`src/rtl/wolfram_scan_pkg.sv`:
```
// Shared types for the Wolfram truth-table scanner: FSM states, row type, bit indexing.
package wolfram_scan_pkg;

    typedef enum logic [1:0] {
        IDLE   = 2'd0,
        SETTLE = 2'd1,
        SAMPLE = 2'd2,
        DONE   = 2'd3
    } state_t;

    typedef logic [2:0] row_t;

    localparam row_t LAST_ROW = 3'd7;

    // Row {in1,in2,in3}=r lands in bit (7-r) of a Wolfram code.
    function automatic logic [2:0] wbit(input row_t row);
        return 3'd7 - row;
    endfunction

endpackage

```
`src/rtl/wolfram_truth_scanner_if.sv`:
```
// Control, gate stimulus and result bus of the truth scanner.
interface wolfram_truth_scanner_if;

    logic       start;
    logic       abort;
    logic       dut_out;
    logic       drv_in1;
    logic       drv_in2;
    logic       drv_in3;
    logic       busy;
    logic       done;
    logic [7:0] measured;
    logic [7:0] mismatch;
    logic [7:0] glitch;
    logic       pass;

    modport master (
        output start, abort, dut_out,
        input  drv_in1, drv_in2, drv_in3, busy, done, measured, mismatch, glitch, pass
    );

    modport slave (
        input  start, abort, dut_out,
        output drv_in1, drv_in2, drv_in3, busy, done, measured, mismatch, glitch, pass
    );

endinterface

```
`src/rtl/wolfram_truth_scanner_scan_timer.sv`:
```
// Loadable down-counter; tc is high while the count sits at zero.
// Latency: load takes effect on the next edge; a load of N-1 gives an N-cycle window.
// No backpressure: en simply holds the count when low.
module scan_timer #(
    parameter int W = 4
) (
    input  logic         clk,
    input  logic         rst,
    input  logic         load,
    input  logic [W-1:0] load_val,
    input  logic         en,
    output logic         tc
);

    logic [W-1:0] cnt;

    always_ff @(posedge clk or posedge rst) begin
        if (rst) begin
            cnt <= '0;
        end else if (load) begin
            cnt <= load_val;
        end else if (en && (cnt != '0)) begin
            cnt <= cnt - W'(1);
        end
    end

    assign tc = (cnt == '0);

endmodule

```
`src/rtl/wolfram_truth_scanner.sv`:
```
// Walks a 3-input gate through all 8 rows and rebuilds its Wolfram code from the sampled output.
// Latency: done pulses 1+8*(SETTLE_CYCLES+SAMPLE_CYCLES) cycles after start is sampled.
// No backpressure: start is ignored while busy; abort returns to idle on the next cycle.
module wolfram_truth_scanner
    import wolfram_scan_pkg::*;
#(
    parameter logic [7:0] EXPECTED      = 8'h6F,
    parameter int         SETTLE_CYCLES = 16,
    parameter int         SAMPLE_CYCLES = 4
) (
    input  logic                    clk,
    input  logic                    rst,
    wolfram_truth_scanner_if.slave  bus
);

    localparam int MAX_CYC = (SETTLE_CYCLES > SAMPLE_CYCLES) ? SETTLE_CYCLES : SAMPLE_CYCLES;
    localparam int CW      = (MAX_CYC > 1) ? $clog2(MAX_CYC) : 1;
    localparam logic [CW-1:0] SETTLE_LD = CW'(SETTLE_CYCLES - 1);
    localparam logic [CW-1:0] SAMPLE_LD = CW'(SAMPLE_CYCLES - 1);

    state_t        state;
    state_t        state_nxt;
    row_t          row;
    logic          tmr_load;
    logic          tmr_en;
    logic          tmr_tc;
    logic [CW-1:0] tmr_val;
    logic          scan_clr;
    logic          enter_smp;
    logic          capture;
    logic          row_adv;
    logic          finish;
    logic          kill;
    logic          first_pend;
    logic          ref_bit;
    logic [7:0]    measured_q;
    logic [7:0]    glitch_q;
    logic [7:0]    mismatch_q;
    logic [7:0]    meas_nxt;
    logic [7:0]    glit_nxt;
    logic          pass_q;

    scan_timer #(.W(CW)) u_timer (
        .clk      (clk),
        .rst      (rst),
        .load     (tmr_load),
        .load_val (tmr_val),
        .en       (tmr_en),
        .tc       (tmr_tc)
    );

    always_ff @(posedge clk or posedge rst) begin
        if (rst) begin
            state <= IDLE;
        end else begin
            state <= state_nxt;
        end
    end

    always_comb begin
        state_nxt = state;
        tmr_load  = 1'b0;
        tmr_val   = SETTLE_LD;
        tmr_en    = 1'b0;
        scan_clr  = 1'b0;
        enter_smp = 1'b0;
        capture   = 1'b0;
        row_adv   = 1'b0;
        finish    = 1'b0;
        kill      = 1'b0;
        if (bus.abort && (state != IDLE)) begin
            kill      = 1'b1;
            state_nxt = IDLE;
        end else begin
            case (state)
                IDLE: begin
                    if (bus.start && !bus.abort) begin
                        scan_clr  = 1'b1;
                        tmr_load  = 1'b1;
                        tmr_val   = SETTLE_LD;
                        state_nxt = SETTLE;
                    end
                end
                SETTLE: begin
                    tmr_en = 1'b1;
                    if (tmr_tc) begin
                        tmr_load  = 1'b1;
                        tmr_val   = SAMPLE_LD;
                        enter_smp = 1'b1;
                        state_nxt = SAMPLE;
                    end
                end
                SAMPLE: begin
                    tmr_en  = 1'b1;
                    capture = 1'b1;
                    if (tmr_tc) begin
                        if (row == LAST_ROW) begin
                            finish    = 1'b1;
                            state_nxt = DONE;
                        end else begin
                            row_adv   = 1'b1;
                            tmr_load  = 1'b1;
                            tmr_val   = SETTLE_LD;
                            state_nxt = SETTLE;
                        end
                    end
                end
                DONE:    state_nxt = IDLE;
                default: state_nxt = IDLE;
            endcase
        end
    end

    // The first sample of a row is the reference; any later disagreement marks a glitch.
    always_comb begin
        meas_nxt = measured_q;
        glit_nxt = glitch_q;
        if (capture) begin
            meas_nxt[wbit(row)] = bus.dut_out;
            if (!first_pend && (bus.dut_out != ref_bit)) begin
                glit_nxt[wbit(row)] = 1'b1;
            end
        end
    end

    always_ff @(posedge clk or posedge rst) begin
        if (rst) begin
            row        <= '0;
            measured_q <= '0;
            glitch_q   <= '0;
            mismatch_q <= '0;
            pass_q     <= 1'b0;
            first_pend <= 1'b0;
            ref_bit    <= 1'b0;
        end else if (scan_clr) begin
            row        <= '0;
            measured_q <= '0;
            glitch_q   <= '0;
            mismatch_q <= '0;
            pass_q     <= 1'b0;
        end else if (kill) begin
            row    <= '0;
            pass_q <= 1'b0;
        end else begin
            measured_q <= meas_nxt;
            glitch_q   <= glit_nxt;
            if (enter_smp) begin
                first_pend <= 1'b1;
            end
            if (capture) begin
                first_pend <= 1'b0;
                if (first_pend) begin
                    ref_bit <= bus.dut_out;
                end
            end
            if (row_adv) begin
                row <= row + 3'd1;
            end
            if (finish) begin
                row        <= '0;
                mismatch_q <= meas_nxt ^ EXPECTED;
                pass_q     <= (meas_nxt == EXPECTED) && (glit_nxt == 8'h00);
            end
        end
    end

    // The row register doubles as the gate stimulus, so drv only moves at row boundaries.
    assign bus.drv_in1  = row[2];
    assign bus.drv_in2  = row[1];
    assign bus.drv_in3  = row[0];
    assign bus.busy     = (state == SETTLE) || (state == SAMPLE);
    assign bus.done     = (state == DONE);
    assign bus.measured = measured_q;
    assign bus.mismatch = mismatch_q;
    assign bus.glitch   = glitch_q;
    assign bus.pass     = pass_q;

endmodule

```
`src/flat_wrapper.sv`:
```
// flat-port wrapper written by rule: the top's interface ports become plain ports
module wolfram_truth_scanner_flat import wolfram_scan_pkg::*;
#(
    parameter logic [7:0] EXPECTED      = 8'h6F,
    parameter int         SETTLE_CYCLES = 16,
    parameter int         SAMPLE_CYCLES = 4
)
  (clk, rst, bus_start, bus_abort, bus_dut_out, bus_drv_in1, bus_drv_in2, bus_drv_in3, bus_busy, bus_done, bus_measured, bus_mismatch, bus_glitch, bus_pass);
  wolfram_truth_scanner_if bus_i ();
  input  logic clk;
  input  logic rst;
  input wire logic [$bits(bus_i.start)-1:0] bus_start;
  input wire logic [$bits(bus_i.abort)-1:0] bus_abort;
  input wire logic [$bits(bus_i.dut_out)-1:0] bus_dut_out;
  output wire logic [$bits(bus_i.drv_in1)-1:0] bus_drv_in1;
  output wire logic [$bits(bus_i.drv_in2)-1:0] bus_drv_in2;
  output wire logic [$bits(bus_i.drv_in3)-1:0] bus_drv_in3;
  output wire logic [$bits(bus_i.busy)-1:0] bus_busy;
  output wire logic [$bits(bus_i.done)-1:0] bus_done;
  output wire logic [$bits(bus_i.measured)-1:0] bus_measured;
  output wire logic [$bits(bus_i.mismatch)-1:0] bus_mismatch;
  output wire logic [$bits(bus_i.glitch)-1:0] bus_glitch;
  output wire logic [$bits(bus_i.pass)-1:0] bus_pass;
  assign bus_i.start = bus_start;
  assign bus_i.abort = bus_abort;
  assign bus_i.dut_out = bus_dut_out;
  assign bus_drv_in1 = bus_i.drv_in1;
  assign bus_drv_in2 = bus_i.drv_in2;
  assign bus_drv_in3 = bus_i.drv_in3;
  assign bus_busy = bus_i.busy;
  assign bus_done = bus_i.done;
  assign bus_measured = bus_i.measured;
  assign bus_mismatch = bus_i.mismatch;
  assign bus_glitch = bus_i.glitch;
  assign bus_pass = bus_i.pass;
  wolfram_truth_scanner #(.EXPECTED(EXPECTED), .SETTLE_CYCLES(SETTLE_CYCLES), .SAMPLE_CYCLES(SAMPLE_CYCLES)) u_core (.clk(clk), .rst(rst), .bus(bus_i));
endmodule
```
`config.mk`:
```
export PLATFORM = asap7
export DESIGN_NAME = wolfram_truth_scanner_flat
export DESIGN_NICKNAME = d
export VERILOG_FILES = /design/src/rtl/wolfram_scan_pkg.sv /design/src/rtl/wolfram_truth_scanner_if.sv /design/src/rtl/wolfram_truth_scanner_scan_timer.sv /design/src/rtl/wolfram_truth_scanner.sv /design/src/flat_wrapper.sv
export SDC_FILE = /design/constraint.sdc
export NUM_CORES = 1
export LEC_CHECK = 0
export BUFFER_PORTS_ARGS = -buffer_cell BUFx2_ASAP7_75t_R
export CAP_MARGIN = 20
export CORE_MARGIN = 2
export CORE_UTILIZATION = 57
export CORNER = TC
export CTS_CLUSTER_DIAMETER = 10
export CTS_CLUSTER_SIZE = 25
export DETAILED_ROUTE_END_ITERATION = 8
export PLACE_DENSITY = 0.81
export SLEW_MARGIN = 25
export SYNTH_ARGS = -nofsm -noshare
export SYNTH_HDL_FRONTEND = slang
export SYNTH_HIERARCHICAL = 1
export SYNTH_MINIMUM_KEEP_SIZE = 0
export SYNTH_SLANG_ARGS = --single-unit
```
`constraint.sdc`:
```
# times in ps, capacitances in fF
create_clock -name clk -period 420 [get_ports clk]
set_input_delay 21 -clock clk [delete_from_list [all_inputs] [get_ports clk]]
set_output_delay 21 -clock clk [all_outputs]
set_load 0.5 [all_outputs]
```
== Yosys cells after proc, flatten, opt, wreduce, memory -nomap -nowiden ==
Index checks and enable logic that the tools add are counted.
Word-level totals
  register bits after elaboration: 36
  output and inout bits: 30
  word-level logic and storage cells: 106
Cells by class
  add/sub/neg operators: 3
  order comparisons: 2
  equality and inequality tests: 10
  muxes and demuxes: 54
  bitwise operators: 4
  reduce and logical (&&, ||, !) cells: 24
Operators by type and width (count)
  $mux 8: 10
  $mux 1: 26
  $mux 4: 5
  $mux 3: 4
  $mux 2: 5
  $ne 3x1->1 const B: 3
  $bwmux 8: 1
  $eq 8x7->1 const B: 1
  $logic_not 8->1: 1
  $or 8x8->8: 1
  $pmux 2 s4: 1
  $reduce_bool 2->1: 4
  $reduce_bool 4->1: 2
  $logic_and 1x1->1: 6
  $not 6->6: 1
  $reduce_and 3->1: 2
  $eq 2x2->1 const B: 2
  $logic_not 4->1: 1
  $lt 3x4->1 const B: 1
  $reduce_and 4->1: 1
  $sub 4x1->4 const B: 1
  $add 3x1->3 const B: 1
  $demux 1 s3: 1
  $eq 3x3->1 const B: 1
  13 further kinds: 15

== Depth between registers and ports, before layout ==
Gate-level depths: netlist (run 1).
  depth after elaboration: 13
  gate-level depth with buffers: 9

== Hierarchy ==
The synthesis (run 1) kept the hierarchy.
By module, submodules not included
  wolfram_truth_scanner: instances 1, cells an instance 198, area each 27.002 µm², seq. area each 12.131 µm²
  scan_timer: instances 1, cells an instance 27, area each 3.776 µm², seq. area each 1.516 µm²

== Worst setup path before layout (run 1) ==
OpenSTA, ideal clock, no wires.
  path type: reg-to-reg
  start: reg u_core.u_timer.cnt[0]
  end: reg u_core.u_timer.cnt[0]
  setup time: 8.5 ps
  arrival: 329.5 ps
  data required time: 411.5 ps
  setup slack: 82.0 ps
  stages on the path, launching flop included: 10
  path buffers: 2
  clock period less this slack: 338.0 ps
  cells stage by stage: DFFASRHQNx1 AND4x2 BUFx2 AND3x1 AO221x1 AND2x2 BUFx2 INVx1 AND3x1 AO222x2
On the way
  longest elaborated chain between the ends: 5
  elaborated cells between the ends (all ways): 11
Ends and longest elaborated chain
  start, declared: RTL line wolfram_truth_scanner_scan_timer.sv:15  | logic [W-1:0] cnt;
  start signal, assigned: RTL line wolfram_truth_scanner_scan_timer.sv:21  | cnt <= load_val;
  start signal, assigned: RTL line wolfram_truth_scanner_scan_timer.sv:23  | cnt <= cnt - W'(1);
  $logic_not 4->1 *: RTL line wolfram_truth_scanner_scan_timer.sv:27  | assign tc = (cnt == '0);
  named net u_core.tmr_tc: RTL line wolfram_truth_scanner.sv:26  | logic tmr_tc;
  $mux 1, on equally long branches: RTL line wolfram_truth_scanner.sv:96, wolfram_truth_scanner.sv:86
  $pmux 1 s3 *: RTL line wolfram_truth_scanner.sv:75  | case (state)
  $mux 1 *: RTL line wolfram_truth_scanner.sv:71  | if (bus.abort && (state != IDLE)) begin
  named net u_core.tmr_load: RTL line wolfram_truth_scanner.sv:24  | logic tmr_load;
  $mux 4 / $reduce_bool 2->1 (equally long branches)
The timed path passes the listed nets; every way through them passes the cells marked *. The select of a mux whose other input is x is not followed.
A chain may end at the register's enable or synchronous reset.

== Worst setup path after layout (run 1) ==
  start: reg u_core.row[1]
  end: reg u_core.pass_q (netlist: u_core/bus.pass)
On the way
  longest elaborated chain between the ends: 13
  elaborated cells between the ends (all ways): 23
Ends and longest elaborated chain
  start, declared: RTL line wolfram_truth_scanner.sv:23  | row_t row;
  start signal, assigned: RTL line wolfram_truth_scanner.sv:157  | row <= row + 3'd1;
  $sub 3x3->3: RTL line wolfram_scan_pkg.sv:17  | return 3'd7 - row;
  $lt 3x4->1 (implied by the code) / $ge 3x1->1 (equally long branches): RTL line wolfram_truth_scanner.sv:119, wolfram_truth_scanner.sv:121
  $logic_and 1x1->1 (implied by the code): RTL line wolfram_truth_scanner.sv:119, wolfram_truth_scanner.sv:121
  $mux 1 (implied by the code): RTL line wolfram_truth_scanner.sv:119, wolfram_truth_scanner.sv:121
  $demux 1 s3: RTL line wolfram_truth_scanner.sv:119, wolfram_truth_scanner.sv:121
  $or 8x8->8 (no line)
  $mux 8: RTL line wolfram_truth_scanner.sv:120  | if (!first_pend && (bus.dut_out != ref_bit)) begin
  $mux 8: RTL line wolfram_truth_scanner.sv:118  | if (capture) begin
  $logic_not 8->1: RTL line wolfram_truth_scanner.sv:162  | pass_q <= (meas_nxt == EXPECTED) && (glit_nxt == 8'h00);
  $logic_and 1x1->1: RTL line wolfram_truth_scanner.sv:162
  $mux 1: RTL line wolfram_truth_scanner.sv:159  | if (finish) begin
  $mux 1: RTL line wolfram_truth_scanner.sv:141  | end else if (kill) begin
  $mux 1: RTL line wolfram_truth_scanner.sv:135  | end else if (scan_clr) begin
  end signal, assigned: RTL line wolfram_truth_scanner.sv:162
  end, declared: RTL line wolfram_truth_scanner.sv:41  | logic pass_q;
Parallel ways exist; a longest one is shown, timed or not. The select of a mux whose other input is x is not followed.

==> impl_results.md, run 1 <==
* Warnings from Yosys at 34
* Drc violations at 0
* Sequential area share after synthesis at 44.3%
* Top delay family on crit path: simple AND/OR/NAND/NOR gates
* Leakage power at between 0.02 and 0.03 uW
* Hold path cells at 2
* Number of global-route vias before repair at 2114
* Period utilization at about four fifths
* Post-CTS Setup Bufs at 0
* Root Driver: BUFx2
* RSZ-0062 raised after global routing: no
* Hold wc startpoint: bus_abort
* CP startpoint kind: register
* Total Wirelength at about 640 um
* Largest cells by area after synthesis: DFFASRHQNx1 (44%), INVx1 (5.4%), OA21x2 (4.6%)
* H-tree levels at 2
* Final min period at 337 ps
* CTS resizes at 0
* DIE HEIGHT at 11.3 um
* Total of max-cap violations at 0
* Slew HR at 62.0%
* Gr usage total at 6.29%
* CP arrival at 373 ps
* Grt total ovfl at 0
* Multi-input gate area at 14.2 um^2
* Vias at between 2000 and 2500
* Peak VDD IR at about 0.0013 V
* Worst-Skew Late Latency at 52 ps
* Max Slew Vio Count at 0
* Worst path slowest cell: DFFASRHQNx1
* Seq cells post-synth at 36
* Post-Route Utilization at between 70% and 80%
* Routability cong. at 0.559
* Core Region at 51.2 um^2
* Final setup TNS at 0 ps
* Fmax at approximately 3 GHz
* Clock-pin slew on the worst setup and hold paths at approximately 32 ps
* Yosys top cell area share at 44.3%
* Most common cell in the netlist: INVx1
* Via/cell ratio at 6.76
* Cells after Synth at 225
* Largest fanout on the critical path at 10
* Cts hold-fix bufs at 3
* Initial drt markers at 84
* DP Wirelength at 498 um
* Final Hold Vio Count at 0
* Drt wl/cell at 1.82 um
* Synthesized area at 30.8 um^2
* Crit path buffers/inverters at 0
* Layout cell share with drive strength beyond 1 at a little under a third
* CP max stage delay at between 100 and 150 ps
* Yosys top cell by area: DFFASRHQNx1
* # fillers at 262
* Asr flop ratio synth at 100%
* Worst Setup End Kind: register
* Most common flop cell mapped by yosys: DFFASRHQNx1
* Worst min-delay path class: primary input to register
* Port Buffers at 34
* Boundary pin count at 35
* Worst-Margin Slew at 122 ps
* CTS Buf Count at 5
* Syn avg cell area at 0.137 um^2
* Final setup vio count at 0
* Worst Reg2Reg Path Length in Cells at 6
* R2r endpoint: u_core/bus.pass
* Worst Setup SP: u_core/row[1]
* Area of the die at 129 um^2
* First-pass GRT wire length at 1040 um
* Power Density at around 5000 nW/um^2
* Antenna diode count at 0
* Worst Hold Path EP: u_core/bus.measured[1]
* Worst r2r src: u_core/row[1]
* Count of cell types in the netlist at 34
* Critical setup path kind: register to register
* Number of iterations in the first detailed-routing pass at 3
* Antenna-violating nets left at 0
* Crit path cell chain: NOR2x2 -> AND5x2 -> AND2x2 -> AND5x1 -> AND5x1 -> AO21x2
* Initial Util at 60.1%
* Required time worst endpoint at 455 ps
* Nets at 305
* Largest net degree at the start of global routing at 33
* CTS sink cnt at 36
* CTS tree: done
* Synth-to-layout area growth at 19.3%
* Clock Path Buffers at 2
* Commonest cells post-synth: INVx1 (38), DFFASRHQNx1 (36), NAND2x1 (15)
* Horiz. Die Dim at about 11 um
* Sequential cell area at 13.6 um^2
* Status: finished clean
* Site Rows at 26
* Clock skew at 4.94 ps
* Crit path top cell by count: AND5x1
* FF-to-FF setup slack at 83 ps
[flip-flops by register name, summed over array words and instances (netlist names)]
| register | cells |
|---|---|
| u_core/bus.measured | 8 |
| u_core/bus.mismatch | 8 |
| u_core/ref_bit | 1 |
| u_core/u_timer/cnt | 4 |
| u_core/row | 3 |
| u_core/bus.pass | 1 |
| u_core/state | 2 |
| u_core/bus.glitch | 8 |
| u_core/first_pend | 1 |
[stage by stage]
| step | area, um^2 | power, uW | cells | hold slack, ps | setup WS [ps] |
|---|---|---|---|---|---|
| 6_report | 36.7 | 179 | 352 | 6.96 | 82.5 |
| 3_5_place_dp | 35.6 | 124 | 339 | 29.7 | 93.7 |
| 5_1_grt | 36.7 | 186 | 352 | 1.55 | 77.4 |
| 4_1_cts | 36.5 | 179 | 349 | 0.873 | 87.1 |
| 3_3_place_gp | 35.6 | 123 | 339 | 29.3 | 93.9 |
| 2_1_floorplan | 32.4 | 119 | 261 | 8.45 | 82.0 |
[cell usage in the layout (no fill, tap or decap), drive strengths merged, types with 9 or more instances in the layout]
cell type  instances
AND2               9
DFFASRHQN         36
AND3              11
NOR2              13
INV               42
OAI22              9
BUF               50
TIEHI             38
OA21              14
AO21              12
OR3                9
NAND2             15
[metal layers]
metal,wire length [um],up-vias,GRT usage [%]
M2,232,1283,14.7
M4,89,24,2.33
M1,-,871,-
M5,18,0,1.70
M7,0,-,0
M6,0,0,0
M3,298,200,11.9
[layout make-up]
cell class	count	area share (%)
tie	38	4.53
inverter	42	5.16
timing repair buffer	43	8.65
multi-input combinational	134	38.6
clock buffer	7	1.75
tap	52	4.13
sequential	36	37.2
[power by group]
group	total [uW]	internal, uW	switching [uW]
registers	82.5	71.8	10.6
logic	40.7	17.9	22.8
clock network	55.5	24.4	31.0
total	179	114	64.5
[worst max-delay path by stage]
stage,to,slack [ps],cells after the start
after CTS,u_core/bus.pass,87,6
after global placement,u_core/bus.pass,94,6
after detailed placement,u_core/u_timer/cnt[0],94,7
after global routing,u_core/bus.pass,77,6
final,u_core/bus.pass,83,6
after floorplan,u_core/u_timer/cnt[0],82,9
[cells by family (layout without fill, tap and decap cells)]
| group | Yosys count | in the layout | share of synthesized area, % |
|---|---|---|---|
| flip-flops | 36 | 36 | 44.3 |
| XOR/XNOR | 2 | 2 | 1.04 |
| AO/OA/AOI/OAI | 51 | 51 | 20.0 |
| other | 2 | 38 | 0.284 |
| AND/OR/NAND/NOR | 81 | 81 | 25.0 |
| buffers and inverters | 53 | 92 | 9.28 |
Power figures use the tool's default switching activity.
==> run 2: changes to the inputs <==
CORE_UTILIZATION = 52   (was 57)
PLACE_DENSITY = 0.78   (was 0.81)
clock period = 300 ps   (was 420 ps; I/O delays follow)
==> run 2 against run 1 <==
Effect of this change: die area rose by 6.2%; via count rose by 0.76%; global-route usage fell by 0.49 points; highest routed layer unchanged; first-iteration DRC count fell by 19%; hold slack got worse by 4.1 ps; clock skew fell by 0.35 ps; fmax rose by 14%; critical path type unchanged; sequential power rose by 30%; clock-buffer cell count did not move; wire length rose by 2.5%; clock power rose by 40%; combinational power rose by 94%; critical endpoint unchanged.
==> impl_results.md, run 2 (synthesis results as in run 1) <==
* Status: finished clean
* Peak VDD IR at 0.00187 V
* Internal Power at 170 uW
* Sequential cell area at 13.6 um^2
* Multi-input gate area at 14.3 um^2
* Slew HR at 66.0%
* Synth-to-layout area growth at 25.9%
* Routed length on M4 at ~66 um
* Grt total ovfl at 0
* H-tree levels at 2
* Sequential power share at 40.5%
* Wire length on M2 at between 200 and 250 um
* Initial drt markers at 68
* Clock share of power at between 20% and 30%
* Fmax at 3.38 GHz
* Root Driver: BUFx2
* Final min period at 296 ps
* Sw Pwr at a little over 90 uW
* Initial Util at 55.4%
* Clock-pin slew on the worst setup and hold paths at 31 ps
* M4 usage at 1.46%
* Period utilization at 98.6%
* CP max stage delay at 70 ps
* Required time worst endpoint at 335 ps
* Via/cell ratio at 6.41
* Site Rows at 27
* Post-Route Utilization at 69.8%
* Antenna diode count at 0
* Top Usage Layer GRT: M2
* CTS sink cnt at 36
* Port Buffers at 34
* Total Wirelength at 655 um
* Layout cell share with drive strength beyond 1 at around 36%
* CTS tree: done
* Worst-Skew Late Latency at 52 ps
* First-pass GRT wire length at 1040 um
* Crit path cell chain: BUFx3 -> OR2x2 -> OR4x1 -> NAND2x1 -> OA21x2 -> AND5x1 -> AO21x2
* Drc violations at 0
* CP arrival at 331 ps
* Gate power share at 30.0%
* Clock Path Buffers at 2
* Clock skew at 4.58 ps
* DR WL M3 at 337 um
* M3 global-route usage at 12.1%
* Grt M2 use at 12.7%
* Final setup TNS at 0 ps
* Worst Setup End Kind: register
* Nets at 325
* Total of max-cap violations at 0
* Top delay family on crit path: simple AND/OR/NAND/NOR gates
* DP Wirelength at ~520 um
* Worst-Margin Slew at 109 ps
* Largest fanout on the critical path at 4
* CP startpoint kind: register
* Commonest non-fill, non-tap cell in the layout: BUFx2
* Number of iterations in the first detailed-routing pass at 4
* Min Hold Slack at 2.85 ps
* Area of the die at 137 um^2
* Antenna-violating nets left at 0
* Worst path slowest cell: DFFASRHQNx1
* Sw Share at roughly 35%
* Final Hold Vio Count at 0
* Max Slew Vio Count at 0
* Routability cong. at 0.537
* Power Density at between 6000 and 7000 nW/um^2
* # fillers at 316
* Horiz. Die Dim at 11.7 um
* Vias at 2396
* Leakage power at 0.0319 uW
* Final setup vio count at 0
* Critical setup path kind: register to register
* Crit path buffers/inverters at 1
* Most frequent cells in the layout: BUFx2 (45), TIEHIx1 (38), INVx1 (37)
* DIE HEIGHT at 11.7 um
* Number of global-route vias before repair at between 2000 and 2500
* Worst min-delay path class: primary input to register
* Boundary pin count at 35
* Core Region at 55.5 um^2
* Drt wl/cell at 1.75 um
* CTS Buf Count at 5
* Gr usage total at under 10%
* Largest net degree at the start of global routing at 33
run 2: per-stage QoR:
step,setup slack [ps],area [um^2],cells,total power [uW]
after global routing,-0.192,38.8,374,272
after global placement,14.3,37.4,359,186
after detailed placement,10.9,37.4,359,187
final,4.11,38.8,374,264
after CTS,3.17,38.4,371,263
after floorplan,-1.98,32.6,261,168
run 2: worst paths after layout:
check / start / endpoint / slack [ps] / depth (start not counted)
hold reg to reg: u_core/bus.mismatch[7] / u_core/bus.mismatch[7] / 56 / 1
min in group asynchronous: rst / u_core/u_timer/cnt[3] / 10 / 5
setup reg to reg: u_core/state[1] / u_core/bus.pass / 4 / 7
max in group asynchronous: rst / u_core/state[0] / 250 / 4
hold / removal: bus_dut_out / u_core/bus.mismatch[0] / 3 / 3
setup / recovery: u_core/state[1] / u_core/bus.pass / 4 / 7
run 2: power by group through the flow:
stage / sequential, uW / combinational (uW) / clock [uW]
6_report: 107 / 79.1 / 77.8
5_1_grt: 107 / 82.3 / 82.7
4_1_cts: 107 / 78.5 / 78.0
3_5_place_dp: 110 / 77.2 / 0
3_3_place_gp: 110 / 76.4 / 0
2_1_floorplan: 115 / 53.2 / 0
run 2: area by class of cell:
type                    count  area share (%)
well taps                  54            4.06
inverters                  42            4.97
multi-input cells         134            36.9
repair buffers             63            12.9
flip-flops and latches     36            35.2
clock buffers               7            1.66
tie cells                  38            4.29
run 2: worst min-delay path, cell delays in order:
cell and delay, ps:
BUFx2 13, BUFx2 31, OAI21x1 13
run 2: routing by layer:
| layer | part of all wire [%] | vias to the layer above |
|---|---|---|
| M6 | 0 | 0 |
| M3 | 51 | 153 |
| M2 | 35 | 1297 |
| M7 | 0 | - |
| M4 | 10 | 35 |
| M1 | - | 911 |
| M5 | 2.9 | 0 |
run 2: timing repair:
item / CTS / global route
resized for setup: 0 / 1
endpoints found under the hold margin: 38 / 0
setup buffers: 0 / 3
setup endpoints to repair: 0 / 1
hold buffers: 5 / 0
